### config.mk
export PLATFORM = ihp-sg13g2
export DESIGN_NAME = demux_lane_deserializer_flat
export DESIGN_NICKNAME = d
export VERILOG_FILES = /design/src/rtl/demux_pkg.sv /design/src/rtl/demux_lane_deserializer_if.sv /design/src/rtl/demux_rx_lane.sv /design/src/rtl/demux_lane_deserializer.sv /design/src/flat_wrapper.sv
export SDC_FILE = /design/constraint.sdc
export NUM_CORES = 1
export LEC_CHECK = 0
export ABC_AREA = 1
export BUFFER_PORTS_ARGS = -buffer_cell sg13g2_buf_2
export CAP_MARGIN = 20
export CORE_MARGIN = 25
export CORE_UTILIZATION = 42
export DETAILED_ROUTE_END_ITERATION = 7
export GPL_ROUTABILITY_DRIVEN = 0
export HOLD_SLACK_MARGIN = 0.1
export PLACE_DENSITY = 0.63
export RECOVER_POWER = 100
export SLEW_MARGIN = 20
export SYNTH_ARGS = -nofsm -noshare
export SYNTH_HDL_FRONTEND = slang
export SYNTH_SLANG_ARGS = --single-unit
### constraint.sdc
create_clock -name clk -period 0.8 [get_ports clk]
set_input_delay 0.2 -clock clk [delete_from_list [all_inputs] [get_ports clk]]
set_output_delay 0.2 -clock clk [all_outputs]
set_load 0.05 [all_outputs]
### src/rtl/demux_pkg.sv
// rtl/demux_pkg.sv - shared lane constants and select decode for the demux lane deserializer
package demux_pkg;
  localparam int NUM_LANES     = 4;
  localparam int LANE_IDX_W    = 2;
  localparam int DEFAULT_WIDTH = 8;

  typedef logic [LANE_IDX_W-1:0] lane_idx_t;

  // Same encoding as the upstream demux case statement: S0 is the index MSB.
  localparam lane_idx_t LANE0 = 2'b00;
  localparam lane_idx_t LANE1 = 2'b01;
  localparam lane_idx_t LANE2 = 2'b10;
  localparam lane_idx_t LANE3 = 2'b11;

  function automatic lane_idx_t lane_index(input logic s0, input logic s1);
    return {s0, s1};
  endfunction
endpackage

### src/rtl/demux_lane_deserializer_if.sv
// rtl/demux_lane_deserializer_if.sv - per-lane word output handshake bundle
interface demux_lane_deserializer_if #(
  parameter int WIDTH = demux_pkg::DEFAULT_WIDTH
);
  logic [demux_pkg::NUM_LANES*WIDTH-1:0] lane_data;
  logic [demux_pkg::NUM_LANES-1:0]       lane_valid;
  logic [demux_pkg::NUM_LANES-1:0]       lane_ready;

  modport master (
    output lane_data,
    output lane_valid,
    input  lane_ready
  );

  modport slave (
    input  lane_data,
    input  lane_valid,
    output lane_ready
  );
endinterface

### src/rtl/demux_rx_lane.sv
// rtl/demux_rx_lane.sv - one lane: shift register, bit counter, held output word and overflow flag
module demux_rx_lane #(
  parameter int WIDTH     = demux_pkg::DEFAULT_WIDTH,
  parameter bit MSB_FIRST = 1'b1
) (
  input  logic             clk,
  input  logic             rst_n,
  input  logic             sample_en,
  input  logic             sample_bit,
  input  logic             sync_clr,
  input  logic             ready,
  input  logic             ovf_clr,
  output logic [WIDTH-1:0] data,
  output logic             valid,
  output logic             ovf
);
  localparam int CNT_W = (WIDTH > 2) ? $clog2(WIDTH) : 1;
  localparam logic [CNT_W-1:0] LAST_BIT = CNT_W'(WIDTH - 1);

  logic [WIDTH-1:0] sreg;
  logic [WIDTH-1:0] sreg_next;
  logic [CNT_W-1:0] cnt;
  logic             accept;
  logic             complete;

  always_comb begin
    sreg_next = sreg;
    if (MSB_FIRST) sreg_next = {sreg[WIDTH-2:0], sample_bit};
    else           sreg_next = {sample_bit, sreg[WIDTH-1:1]};
  end

  // sync_clr outranks a bit arriving on the same edge: that bit is dropped.
  assign accept   = sample_en & ~sync_clr;
  assign complete = accept & (cnt == LAST_BIT);

  always_ff @(posedge clk or negedge rst_n) begin
    if (!rst_n) begin
      sreg <= '0;
      cnt  <= '0;
    end else if (sync_clr) begin
      sreg <= '0;
      cnt  <= '0;
    end else if (accept) begin
      sreg <= sreg_next;
      cnt  <= complete ? '0 : cnt + 1'b1;
    end
  end

  // A finished word may replace the held one only if the held one leaves on this edge.
  always_ff @(posedge clk or negedge rst_n) begin
    if (!rst_n) begin
      data  <= '0;
      valid <= 1'b0;
    end else if (complete && (!valid || ready)) begin
      data  <= sreg_next;
      valid <= 1'b1;
    end else if (valid && ready) begin
      valid <= 1'b0;
    end
  end

  always_ff @(posedge clk or negedge rst_n) begin
    if (!rst_n)                         ovf <= 1'b0;
    else if (complete && valid && !ready) ovf <= 1'b1;
    else if (ovf_clr)                   ovf <= 1'b0;
  end
endmodule

### src/rtl/demux_lane_deserializer.sv
// rtl/demux_lane_deserializer.sv - decodes demux select, steers each O-line to its lane, packs lane outputs
module demux_lane_deserializer
  import demux_pkg::*;
#(
  parameter int WIDTH     = DEFAULT_WIDTH,
  parameter bit MSB_FIRST = 1'b1
) (
  input  logic                  clk,
  input  logic                  rst_n,
  input  logic                  bit_valid,
  input  logic                  s0,
  input  logic                  s1,
  input  logic                  o0,
  input  logic                  o1,
  input  logic                  o2,
  input  logic                  o3,
  input  logic                  sync_clr,
  input  logic                  ovf_clr,
  output logic [NUM_LANES-1:0]  ovf,
  demux_lane_deserializer_if.master lanes
);
  localparam lane_idx_t LANE_CODES [NUM_LANES] = '{LANE0, LANE1, LANE2, LANE3};

  lane_idx_t             sel_idx;
  logic [NUM_LANES-1:0]  lane_bits;

  assign sel_idx   = lane_index(s0, s1);
  assign lane_bits = {o3, o2, o1, o0};

  for (genvar n = 0; n < NUM_LANES; n++) begin : g_lane
    demux_rx_lane #(
      .WIDTH     (WIDTH),
      .MSB_FIRST (MSB_FIRST)
    ) u_lane (
      .clk        (clk),
      .rst_n      (rst_n),
      .sample_en  (bit_valid && (sel_idx == LANE_CODES[n])),
      .sample_bit (lane_bits[n]),
      .sync_clr   (sync_clr),
      .ready      (lanes.lane_ready[n]),
      .ovf_clr    (ovf_clr),
      .data       (lanes.lane_data[n*WIDTH +: WIDTH]),
      .valid      (lanes.lane_valid[n]),
      .ovf        (ovf[n])
    );
  end
endmodule

### src/flat_wrapper.sv
// flat-port wrapper written by rule: the top's interface ports become plain ports
module demux_lane_deserializer_flat import demux_pkg::*;
#(
  parameter int WIDTH     = DEFAULT_WIDTH,
  parameter bit MSB_FIRST = 1'b1
)
  (clk, rst_n, bit_valid, s0, s1, o0, o1, o2, o3, sync_clr, ovf_clr, ovf, lanes_lane_data, lanes_lane_valid, lanes_lane_ready);
  demux_lane_deserializer_if #(.WIDTH(WIDTH)) lanes_i ();
  input  logic clk;
  input  logic rst_n;
  input  logic bit_valid;
  input  logic s0;
  input  logic s1;
  input  logic o0;
  input  logic o1;
  input  logic o2;
  input  logic o3;
  input  logic sync_clr;
  input  logic ovf_clr;
  output logic [NUM_LANES-1:0] ovf;
  output wire logic [$bits(lanes_i.lane_data)-1:0] lanes_lane_data;
  output wire logic [$bits(lanes_i.lane_valid)-1:0] lanes_lane_valid;
  input wire logic [$bits(lanes_i.lane_ready)-1:0] lanes_lane_ready;
  assign lanes_lane_data = lanes_i.lane_data;
  assign lanes_lane_valid = lanes_i.lane_valid;
  assign lanes_i.lane_ready = lanes_lane_ready;
  demux_lane_deserializer #(.WIDTH(WIDTH), .MSB_FIRST(MSB_FIRST)) u_core (.clk(clk), .rst_n(rst_n), .bit_valid(bit_valid), .s0(s0), .s1(s1), .o0(o0), .o1(o1), .o2(o2), .o3(o3), .sync_clr(sync_clr), .ovf_clr(ovf_clr), .ovf(ovf), .lanes(lanes_i));
endmodule
* Word-level counts from Yosys, hierarchy flattened *
Cells that the tools add are included.
Widths: inputs -> output; s select.

storage, ports and cells
  register bits = 80
  logic and storage cells = 118

operators by class
  bitwise gates (word level) = 9
  multiplexer cells = 33
  add/subtract/negate cells = 4
  reduce and logical (&&, ||, !) cells = 45
  equal/unequal tests = 7

operators by type and width
  cell                 number
  $mux 7               8
  $mux 3               12
  $reduce_bool 2->1    12
  $logic_and 1x1->1    20
  $mux 1               13
  $add 3x1->3 const B  4
  $eq 3x3->1 const B   4
  $and 1x1->1          8
  $logic_not 1->1      8
  $eq 2x2->1 const B   2
  $logic_or 1x1->1     4
  $eq 2x1->1 const B   1
  $logic_not 2->1      1
  $not 1->1            1

* Logic depth before layout (Yosys ltp) *
Gate-level depths: netlist of the first run.

  word-level depth = 7
  gate-level depth with buffers = 7
  gate-level depth less buffers = 6

* Hierarchy *
From an unflattened synthesis of the first run, not the netlist that was laid out.

unflattened totals
  cell total of the unflattened synthesis = 376
  area total of the unflattened synthesis = 6372.2 um2

by module, submodules not included
  module                   cells each  instances  area an instance (um2)  seq. area each (um2)
  demux_rx_lane            92          4          1573.1                  979.8
  demux_lane_deserializer  8           1          79.8                    0.0

* Worst setup path before layout of the first run *
OpenSTA, ideal clock, no wires.

  path kind = input to register
  start point = in s0
  end point = reg u_core.g_lane[1].u_lane.data[0]
  required time = 0.679 ns
  setup slack = -0.015 ns
  arrival time = 0.695 ns
  stages = 7
  cell sequence = inv_1 nand2_2 nor2_2 nand3_1 buf_4 nand2_1 nand2_1

on the way
  word-level cells in the longest chain between the ends = 5

ends and longest elaborated chain
  element                 line                           source
  start: declaration      flat_wrapper.sv:12             input logic s0;
  $eq 2x1->1              demux_lane_deserializer.sv:37  .sample_en (bit_valid && (sel_idx == LANE_CODES[n])),
  $logic_and 1x1->1       demux_lane_deserializer.sv:37
  $and 1x1->1             demux_rx_lane.sv:33            assign accept = sample_en & ~sync_clr;
  $and 1x1->1             demux_rx_lane.sv:34            assign complete = accept & (cnt == LAST_BIT);
  $logic_and 1x1->1       demux_rx_lane.sv:54            end else if (complete && (!valid || ready)) begin
  end signal: assignment  demux_rx_lane.sv:55            data <= sreg_next;
  end: declaration        demux_rx_lane.sv:13            output logic [WIDTH-1:0] data,

No other way between the ends.
A chain may end at the register's enable or synchronous reset.

* Worst setup path after layout of the first run *
  start point = reg u_core.g_lane[3].u_lane.data[0]
  end point = out lanes_lane_data[24]

RTL lines
  element                   line                 source
  start: declaration        demux_rx_lane.sv:13
  start signal: assignment  demux_rx_lane.sv:55
  end: declaration          flat_wrapper.sv:21   output wire logic [$bits(lanes_i.lane_data)-1:0] lanes_lane_data;

No word-level cell between the ends.

==> flow_summary.ini, run 1 <==
[sta]
slew_viol_final = 0
slew_headroom = 0.8803
setup_ws_ns = -0.03118
hold_viol = 0
post-route-period-util = 1.039
period_needed_ns = 0.8312
fanout_violations = 1
tns_ns = -0.9587
tightest_slew_ns = 0.3002
holdWs_ns = 0.1527
rsz0062_at_grt = true
setup_viol = 48
skew_ns = 0.002408
timing.fmax_mhz = 1203

[die]
rows = 32
tap_cells = 0
design.core.area_mm2 = 0.01481
die_area_mm2 = 0.03000
die_height_um = 173.2
die_w_um = 173.2
initial_core_util = 0.4306
io_pins = 55

[status]
status = complete, but fails checks
violations = max-fanout violations, negative setup slack

[job]
cap_violations = 0

[clocking]
cts_tree = built
cts_max_level = 4
cts_buffers = 17
clock_path_buffers = 2
clkSlewWorstSetupHoldPaths_ns = 0.03
cts_sinks = 80
insertion_delay_ns = 0.34
cts-root-buf = buf_4

[yosys]
yosysWarningCount = 1
postSynthCellCount = 375
yosysUniqueCellTypes = 20
syn_nets = 390
synth_compound_gate_area_share = 0.07114
yosys-mux-area-fraction = 0
ys_seq_area_frac = 0.6147
synth_area_mm2 = 0.006376
ys_ff_latch = 80
synth-xor-area-share = 0
avgSynthCellArea_um2 = 17.00
synth-simple-area-share = 0.2379
synth_comb_area_leader = simple AND/OR/NAND/NOR gates

[power]
cell_internal_pwr_mw = 7.254
switching_share = 0.1467
peakVddDrop_mv = 24.29
p_leak_nw = 437.5
power_frac_clock = 0.330
power_switching_mw = 1.248
total_power_mw = 8.502
pwr-share-seq = 0.642
power_density_mw_per_mm2 = 941.7
p_comb_frac = 0.028

[finish]
final_cell_mix = 105 x buf_1, 66 x buf_8, 64 x nand2_1, 55 x nand2_2, 45 x dfrbpq_2
nets = 551
design_area_mm2 = 0.009028
drive_gt1_frac = 0.3698
mostFrequentLayoutCell = buf_1
area_growth_pct = 41.60
antenna_cells = 0

[worst_setup_path]
cp_top_family = flip-flops
slowest_delay_ns = 0.20
startpoint_type = flip-flop
cpMaxStageDelayCell = dfrbpq_2
crit_arrival_ns = 0.63
end_kind = primary output
worst-setup-path-type = flip-flop to primary output
r2r-end = u_core.g_lane[0].u_lane.data[0]
cp_max_fo = 2
critical_path.endpoint = lanes_lane_data[24]
path_cells = buf_8
crit_start = u_core.g_lane[3].u_lane.data[0]
rr_worst_depth = 5
required_ns = 0.60
r2r_start = u_core.g_lane[0].u_lane.cnt[1]
crit_cells = 1
r2r_slack_ns = -0.03
cp_num_buf_inv = 1

[route]
wl_metal2_um = 7327
drcViolationCount = 0
first_iter_violations = 129
drtPass1Iterations = 4
wl_um = 12460
post_drt_wl_per_cell_um = 22.70
vias_per_cell = 5.328
wl_metal4_um = 167
dr_wl_metal3_um = 4965
antenna_left = 0
vias = 2925

[global_routing]
overflow = 0
grt_usage = 0.05722
grt_max_degree = 17
antenna_found_initial = 0
grt_pass1_vias = 3191
grt_pass1_wl_um = 19840

[worst_hold_path]
hold_path_class = input port to flip-flop

[placement]
hpwl_um = 8773
place_area_mm2 = 0.007366
port_buffers = 54
-- layout make-up --
cell class,count,area (um^2)
fill,767,5777
sequential,80,4001
multi-input combinational,232,2163
timing repair buffer,166,2125
clock buffer,32,500.8
inverter,39,239.5
-- stage by stage --
step	setup WS, ns	utilization	instances
floorplan	-0.01018	-	375
global placement	-0.1808	0.4975	466
detailed placement	-0.2174	0.4975	466
CTS	-0.04868	0.5973	536
global route	-0.08163	0.6098	549
finish	-0.03118	0.6098	549
-- per-layer routing --
layer,vias to the layer above,part of all wire,global-route usage
Metal3,29,0.40,0.08515
Metal5,-,0,0
Metal2,1285,0.59,0.1508
Metal4,0,0.013,0.0002919
Metal1,1611,-,-
-- state kept, by name, indices dropped and copies added (netlist names) --
name                        count
u_core.g_lane.u_lane.ovf        4
u_core.g_lane.u_lane.cnt       12
u_core.g_lane.u_lane.data      32
u_core.g_lane.u_lane.valid      4
u_core.g_lane.u_lane.sreg      28
-- worst min path at each step --
stage / startpoint / end / slack (ns) / depth (start not counted)
after global routing: lanes_lane_ready[1] / u_core.g_lane[1].u_lane.valid / 0.13 / 4
after CTS: ovf_clr / u_core.g_lane[2].u_lane.ovf / 0.15 / 4
after detailed placement: u_core.g_lane[2].u_lane.data[6] / u_core.g_lane[2].u_lane.data[6] / 0.28 / 2
final: lanes_lane_ready[1] / u_core.g_lane[1].u_lane.valid / 0.15 / 4
after global placement: u_core.g_lane[1].u_lane.cnt[2] / u_core.g_lane[1].u_lane.cnt[2] / 0.27 / 2
after floorplan: u_core.g_lane[0].u_lane.cnt[2] / u_core.g_lane[0].u_lane.cnt[2] / 0.26 / 2
-- kinds of logic after synthesis --
group / after synthesis
buf+inv: 63
simple gates: 182
flops: 80
compound gates: 50
-- timing repair --
| action | in CTS | in global routing |
|---|---|---|
| resized for setup | 123 | 60 |
| setup endpoints to repair | 60 | 73 |
| endpoints found under the hold margin | 8 | 0 |
| hold buffers | 4 | 0 |
| setup buffers | 34 | 13 |
| cloned | 0 | 0 |
| pin swaps | 0 | 14 |
-- cell usage after synthesis (all sizes together) --
master / count / area (um^2)
inv: 39 / 226.8
nand4: 32 / 348.4
nand2: 119 / 889.1
nand2b: 6 / 59.88
nor2b: 3 / 27.22
nor2: 16 / 137.9
a21oi: 15 / 136.1
o21ai: 35 / 317.5
or2: 1 / 9.072
nand3: 5 / 45.36
buf: 24 / 259.5
dfrbpq: 80 / 3919
-- power groups by stage --
stage / Clock (mW) / Sequential [mW] / Combinational [mW]
after floorplan: 0 / 5.51 / 0.0807
after global placement: 0 / 5.51 / 0.254
after detailed placement: 0 / 5.51 / 0.259
after CTS: 2.87 / 5.46 / 0.272
after global routing: 3.04 / 5.45 / 0.265
final: 2.81 / 5.46 / 0.237
Power figures use the tool's default switching activity.
==> run 2, diff against run 1 <==
--- a/config.mk
+++ b/config.mk
@@ -6,7 +6,7 @@
 export NUM_CORES = 1
 export LEC_CHECK = 0
 export ABC_AREA = 1
-export BUFFER_PORTS_ARGS = -buffer_cell sg13g2_buf_2
+export BUFFER_PORTS_ARGS = -buffer_cell sg13g2_buf_4
 export CAP_MARGIN = 20
 export CORE_MARGIN = 25
 export CORE_UTILIZATION = 42
==> flow_summary.ini, run 2 (synthesis results as in run 1) <==
[worst_setup_path]
startpoint_type = flip-flop
cpMaxStageDelayCell = dfrbpq_2
end_kind = primary output
cp_num_buf_inv = 1
cp_max_fo = 2
worst-setup-path-type = flip-flop to primary output
path_cells = buf_8
required_ns = 0.60
slowest_delay_ns = 0.20
crit_arrival_ns = 0.64
cp_top_family = flip-flops

[placement]
port_buffers = 54
dp.cells = 474
hpwl_um = 8886

[global_routing]
grt_pass1_vias = 3096
overflow = 0
grt_pass1_wl_um = 19750
grt_max_degree = 17
antenna_found_initial = 0
grt_usage = 0.05638

[power]
p_leak_nw = 434.3
power_density_mw_per_mm2 = 943.1
peakVddDrop_mv = 20.84

[sta]
rsz0062_at_grt = true
setup_ws_ns = -0.03675
timing.fmax_mhz = 1195
hold_viol = 0
post-route-period-util = 1.046
slew_headroom = 0.8885
holdWs_ns = 0.1547
fanout_violations = 1
setup_viol = 58
period_needed_ns = 0.8368
skew_ns = 0.006688
slew_viol_final = 0
tightest_slew_ns = 0.2795

[finish]
antenna_cells = 0
nets = 548
final_cell_count_no_fill = 544
final_cell_mix = 102 x buf_1, 71 x nand2_1, 62 x buf_8, 48 x nand2_2, 44 x dfrbpq_2
top_regs = u_core.g_lane.u_lane.data x32, u_core.g_lane.u_lane.sreg x28, u_core.g_lane.u_lane.cnt x12
mostFrequentLayoutCell = buf_1
regMostFlops = u_core.g_lane.u_lane.data
drive_gt1_frac = 0.3529
area_growth_pct = 40.47
largest_reg_flops = 32

[die]
rows = 32
design.core.area_mm2 = 0.01481
io_pins = 55
die_w_um = 173.2
die_area_mm2 = 0.03000
die_height_um = 173.2
initial_core_util = 0.4306
tap_cells = 0

[clocking]
clkSlewWorstSetupHoldPaths_ns = 0.04
cts-root-buf = buf_4
insertion_delay_ns = 0.34
cts_sinks = 80
cts_buffers = 17
cts_tree = built
cts_max_level = 4
clock_path_buffers = 2

[route]
first_iter_violations = 172
wl_um = 11990
vias_per_cell = 5.342
antenna_left = 0
post_drt_wl_per_cell_um = 22.05
drcViolationCount = 0
vias = 2906
drtPass1Iterations = 4

[status]
status = complete, but fails checks
violations = max-fanout violations, negative setup slack

[job]
cap_violations = 0

[worst_hold_path]
hold_path_class = input port to flip-flop
## run 2: worst paths after layout
path	from	endpoint	slack, ns	depth (start not counted)
setup reg to reg	u_core.g_lane[2].u_lane.cnt[1]	u_core.g_lane[2].u_lane.data[4]	-0.01	6
hold reg to reg	u_core.g_lane[1].u_lane.cnt[2]	u_core.g_lane[1].u_lane.cnt[2]	0.28	2
max in group asynchronous	rst_n	u_core.g_lane[3].u_lane.sreg[6]	0.08	3
hold / removal	ovf_clr	u_core.g_lane[1].u_lane.ovf	0.15	4
min in group asynchronous	rst_n	u_core.g_lane[2].u_lane.data[0]	0.28	2
setup / recovery	u_core.g_lane[2].u_lane.data[0]	lanes_lane_data[16]	-0.04	1
## run 2: where the power goes
group | switching, mW | internal (mW) | total [mW]
logic | 0.149 | 0.0987 | 0.248
registers | 0.0101 | 5.45 | 5.46
clock network | 1.05 | 1.69 | 2.74
## run 2: cell type report
cell class / count / area [um^2]
timing repair buffer: 163 / 2101
multi-input combinational: 232 / 2128
sequential: 80 / 3999
inverter: 39 / 241.3
clock buffer: 30 / 486.3
fill: 799 / 5850
## run 2: layer usage
metal / global-route usage / up-vias / part of all wire / wire, um
Metal5: 0 / - / 0 / 0
Metal4: 0 / 0 / 0.0065 / 78
Metal3: 0.08152 / 22 / 0.40 / 4783
Metal2: 0.1519 / 1284 / 0.59 / 7132
Metal1: - / 1600 / - / -
## run 2: stage by stage
stage / setup WS [ns] / setup TNS, ns / area, um^2 / utilization / power, mW
6_report: -0.03675 / -0.8019 / 8956 / 0.6049 / 8.447
3_5_place_dp: -0.2285 / -13.53 / 7601 / 0.5134 / 5.771
3_3_place_gp: -0.2171 / -12.95 / 7601 / 0.5134 / 5.767
5_1_grt: -0.09687 / -5.130 / 8956 / 0.6049 / 8.697
2_1_floorplan: -0.01018 / -0.1805 / 6419 / - / 5.590
4_1_cts: -0.05005 / -1.349 / 8807 / 0.5949 / 8.533
## run 2: what timing repair did
item / 4_1_cts / 5_1_grt
hold endpoints to repair: 8 / 0
endpoints found under the setup margin: 53 / 73
pin swaps: 0 / 10
gates resized for setup: 83 / 52
hold buffers: 4 / 0
setup buffers: 29 / 7
==> run 3, diff against run 2 <==
--- a/config.mk
+++ b/config.mk
@@ -9,11 +9,11 @@
 export BUFFER_PORTS_ARGS = -buffer_cell sg13g2_buf_4
 export CAP_MARGIN = 20
 export CORE_MARGIN = 25
-export CORE_UTILIZATION = 42
+export CORE_UTILIZATION = 51
 export DETAILED_ROUTE_END_ITERATION = 7
 export GPL_ROUTABILITY_DRIVEN = 0
 export HOLD_SLACK_MARGIN = 0.1
-export PLACE_DENSITY = 0.63
+export PLACE_DENSITY = 0.75
 export RECOVER_POWER = 100
 export SLEW_MARGIN = 20
 export SYNTH_ARGS = -nofsm -noshare
==> flow_summary.ini, run 3 (synthesis results as in run 1) <==
[status]
violations = max-fanout violations, negative setup slack
status = complete, but fails checks

[route]
wl_um = 13180
drtPass1Iterations = 4
antenna_left = 0
post_drt_wl_per_cell_um = 24.17
drcViolationCount = 0
vias = 3125
vias_per_cell = 5.734
first_iter_violations = 221

[clocking]
cts_max_level = 4
cts_sinks = 80
insertion_delay_ns = 0.34
cts_tree = built
clock_path_buffers = 2
cts_buffers = 17
cts-root-buf = buf_4
clkSlewWorstSetupHoldPaths_ns = 0.03

[sta]
timing.fmax_mhz = 1132
setup_viol = 71
fanout_violations = 1
hold_viol = 0
skew_ns = 0.007463
slew_headroom = 0.8858
period_needed_ns = 0.8837
tns_ns = -1.693
rsz0062_at_grt = true
post-route-period-util = 1.105
setup_ws_ns = -0.08365
slew_viol_final = 0
tightest_slew_ns = 0.2864

[worst_setup_path]
end_kind = async pin
crit_arrival_ns = 1.09
worst-setup-path-type = input port to async pin
rr_worst_depth = 5
required_ns = 1.00
r2r_slack_ns = -0.07
startpoint_type = input port
cp_max_fo = 8

[power]
power_switching_mw = 1.230
pwr-share-seq = 0.644
power_density_mw_per_mm2 = 934.7
p_comb_frac = 0.032
cell_internal_pwr_mw = 7.256
switching_share = 0.1450
p_leak_nw = 287.1
power_frac_clock = 0.325
peakVddDrop_mv = 12.38

[finish]
final_cell_count_no_fill = 545
fillers = 501
regArea_mm2 = 0.004006
largest_reg_flops = 32
final_cell_mix = 90 x buf_1, 81 x nand2_1, 67 x buf_8, 48 x dfrbpq_2, 38 x nand2_2
regMostFlops = u_core.g_lane.u_lane.data
nets = 549
drive_gt1_frac = 0.3615
multi_input_area_mm2 = 0.002094
mostFrequentLayoutCell = buf_1
design_area_mm2 = 0.009079
antenna_cells = 0
top_regs = u_core.g_lane.u_lane.data x32, u_core.g_lane.u_lane.sreg x28, u_core.g_lane.u_lane.cnt x12
area_growth_pct = 42.40

[worst_hold_path]
hold_path_class = input port to flip-flop
min_path_cells = 4

[die]
tap_cells = 0
die_height_um = 161.8
die_area_mm2 = 0.02618
initial_core_util = 0.5223
die_w_um = 161.8
rows = 29
design.core.area_mm2 = 0.01221
io_pins = 55

[global_routing]
grt_pass1_vias = 2942
grt_max_degree = 17
grt_usage = 0.06679
overflow = 0
grt_pass1_wl_um = 19510
antenna_found_initial = 0

[placement]
hpwl_um = 8401
port_buffers = 54
place_area_mm2 = 0.007664
dp.cells = 465

[job]
cap_violations = 0
[run 3: path summary, 6_finish.rpt]
kind	to	start
min in group asynchronous	u_core.g_lane[3].u_lane.sreg[5]	rst_n
hold reg to reg	u_core.g_lane[0].u_lane.sreg[6]	u_core.g_lane[0].u_lane.sreg[6]
setup / recovery	u_core.g_lane[0].u_lane.sreg[6]	rst_n
setup reg to reg	u_core.g_lane[3].u_lane.data[4]	u_core.g_lane[3].u_lane.cnt[0]
max in group clk	u_core.g_lane[3].u_lane.data[4]	u_core.g_lane[3].u_lane.cnt[0]
hold / removal	u_core.g_lane[0].u_lane.ovf	ovf_clr
[run 3: layout make-up]
cell class | count | area share
inverters | 39 | 0.02638
flip-flops and latches | 80 | 0.4412
multi-input cells | 232 | 0.2306
clock buffers | 30 | 0.05356
repair buffers | 164 | 0.2482
[run 3: layer usage]
layer | vias to the layer above | routed length (um) | track usage
Metal5 | - | 0 | 0
Metal4 | 0 | 512 | 0
Metal3 | 104 | 5081 | 0.09244
Metal2 | 1419 | 7581 | 0.1858
Metal1 | 1602 | - | -
[run 3: power by group through the flow]
stage	Combinational, mW	Sequential [mW]	Clock, mW
floorplan	0.0807	5.51	0
CTS	0.283	5.46	2.80
global route	0.296	5.46	2.96
detailed placement	0.266	5.51	0
finish	0.271	5.46	2.75
global placement	0.259	5.51	0
[run 3: metrics by stage]
stage / setup WS (ns) / hold WS [ns] / utilization / power [mW]
floorplan: -0.01018 / 0.2596 / - / 5.590
global placement: -0.1551 / 0.2696 / 0.6278 / 5.766
detailed placement: -0.1682 / 0.2787 / 0.6278 / 5.774
CTS: -0.04997 / 0.1224 / 0.7299 / 8.538
global route: -0.1338 / 0.1036 / 0.7438 / 8.712
finish: -0.08365 / 0.1278 / 0.7438 / 8.487
[run 3: timing repair]
| action | in CTS | in global routing |
|---|---|---|
| hold buffers | 5 | 0 |
| hold endpoints to repair | 10 | 0 |
| cloned | 0 | 0 |
| pin swaps | 2 | 8 |
| setup endpoints to repair | 58 | 67 |
| gates resized for setup | 83 | 38 |
| setup buffers | 32 | 13 |
[run 3: critical path: stages]
cell,delay [ns]
dlygate4sd3_1,0.35
buf_4,0.12
buf_1,0.22
buf_4,0.20
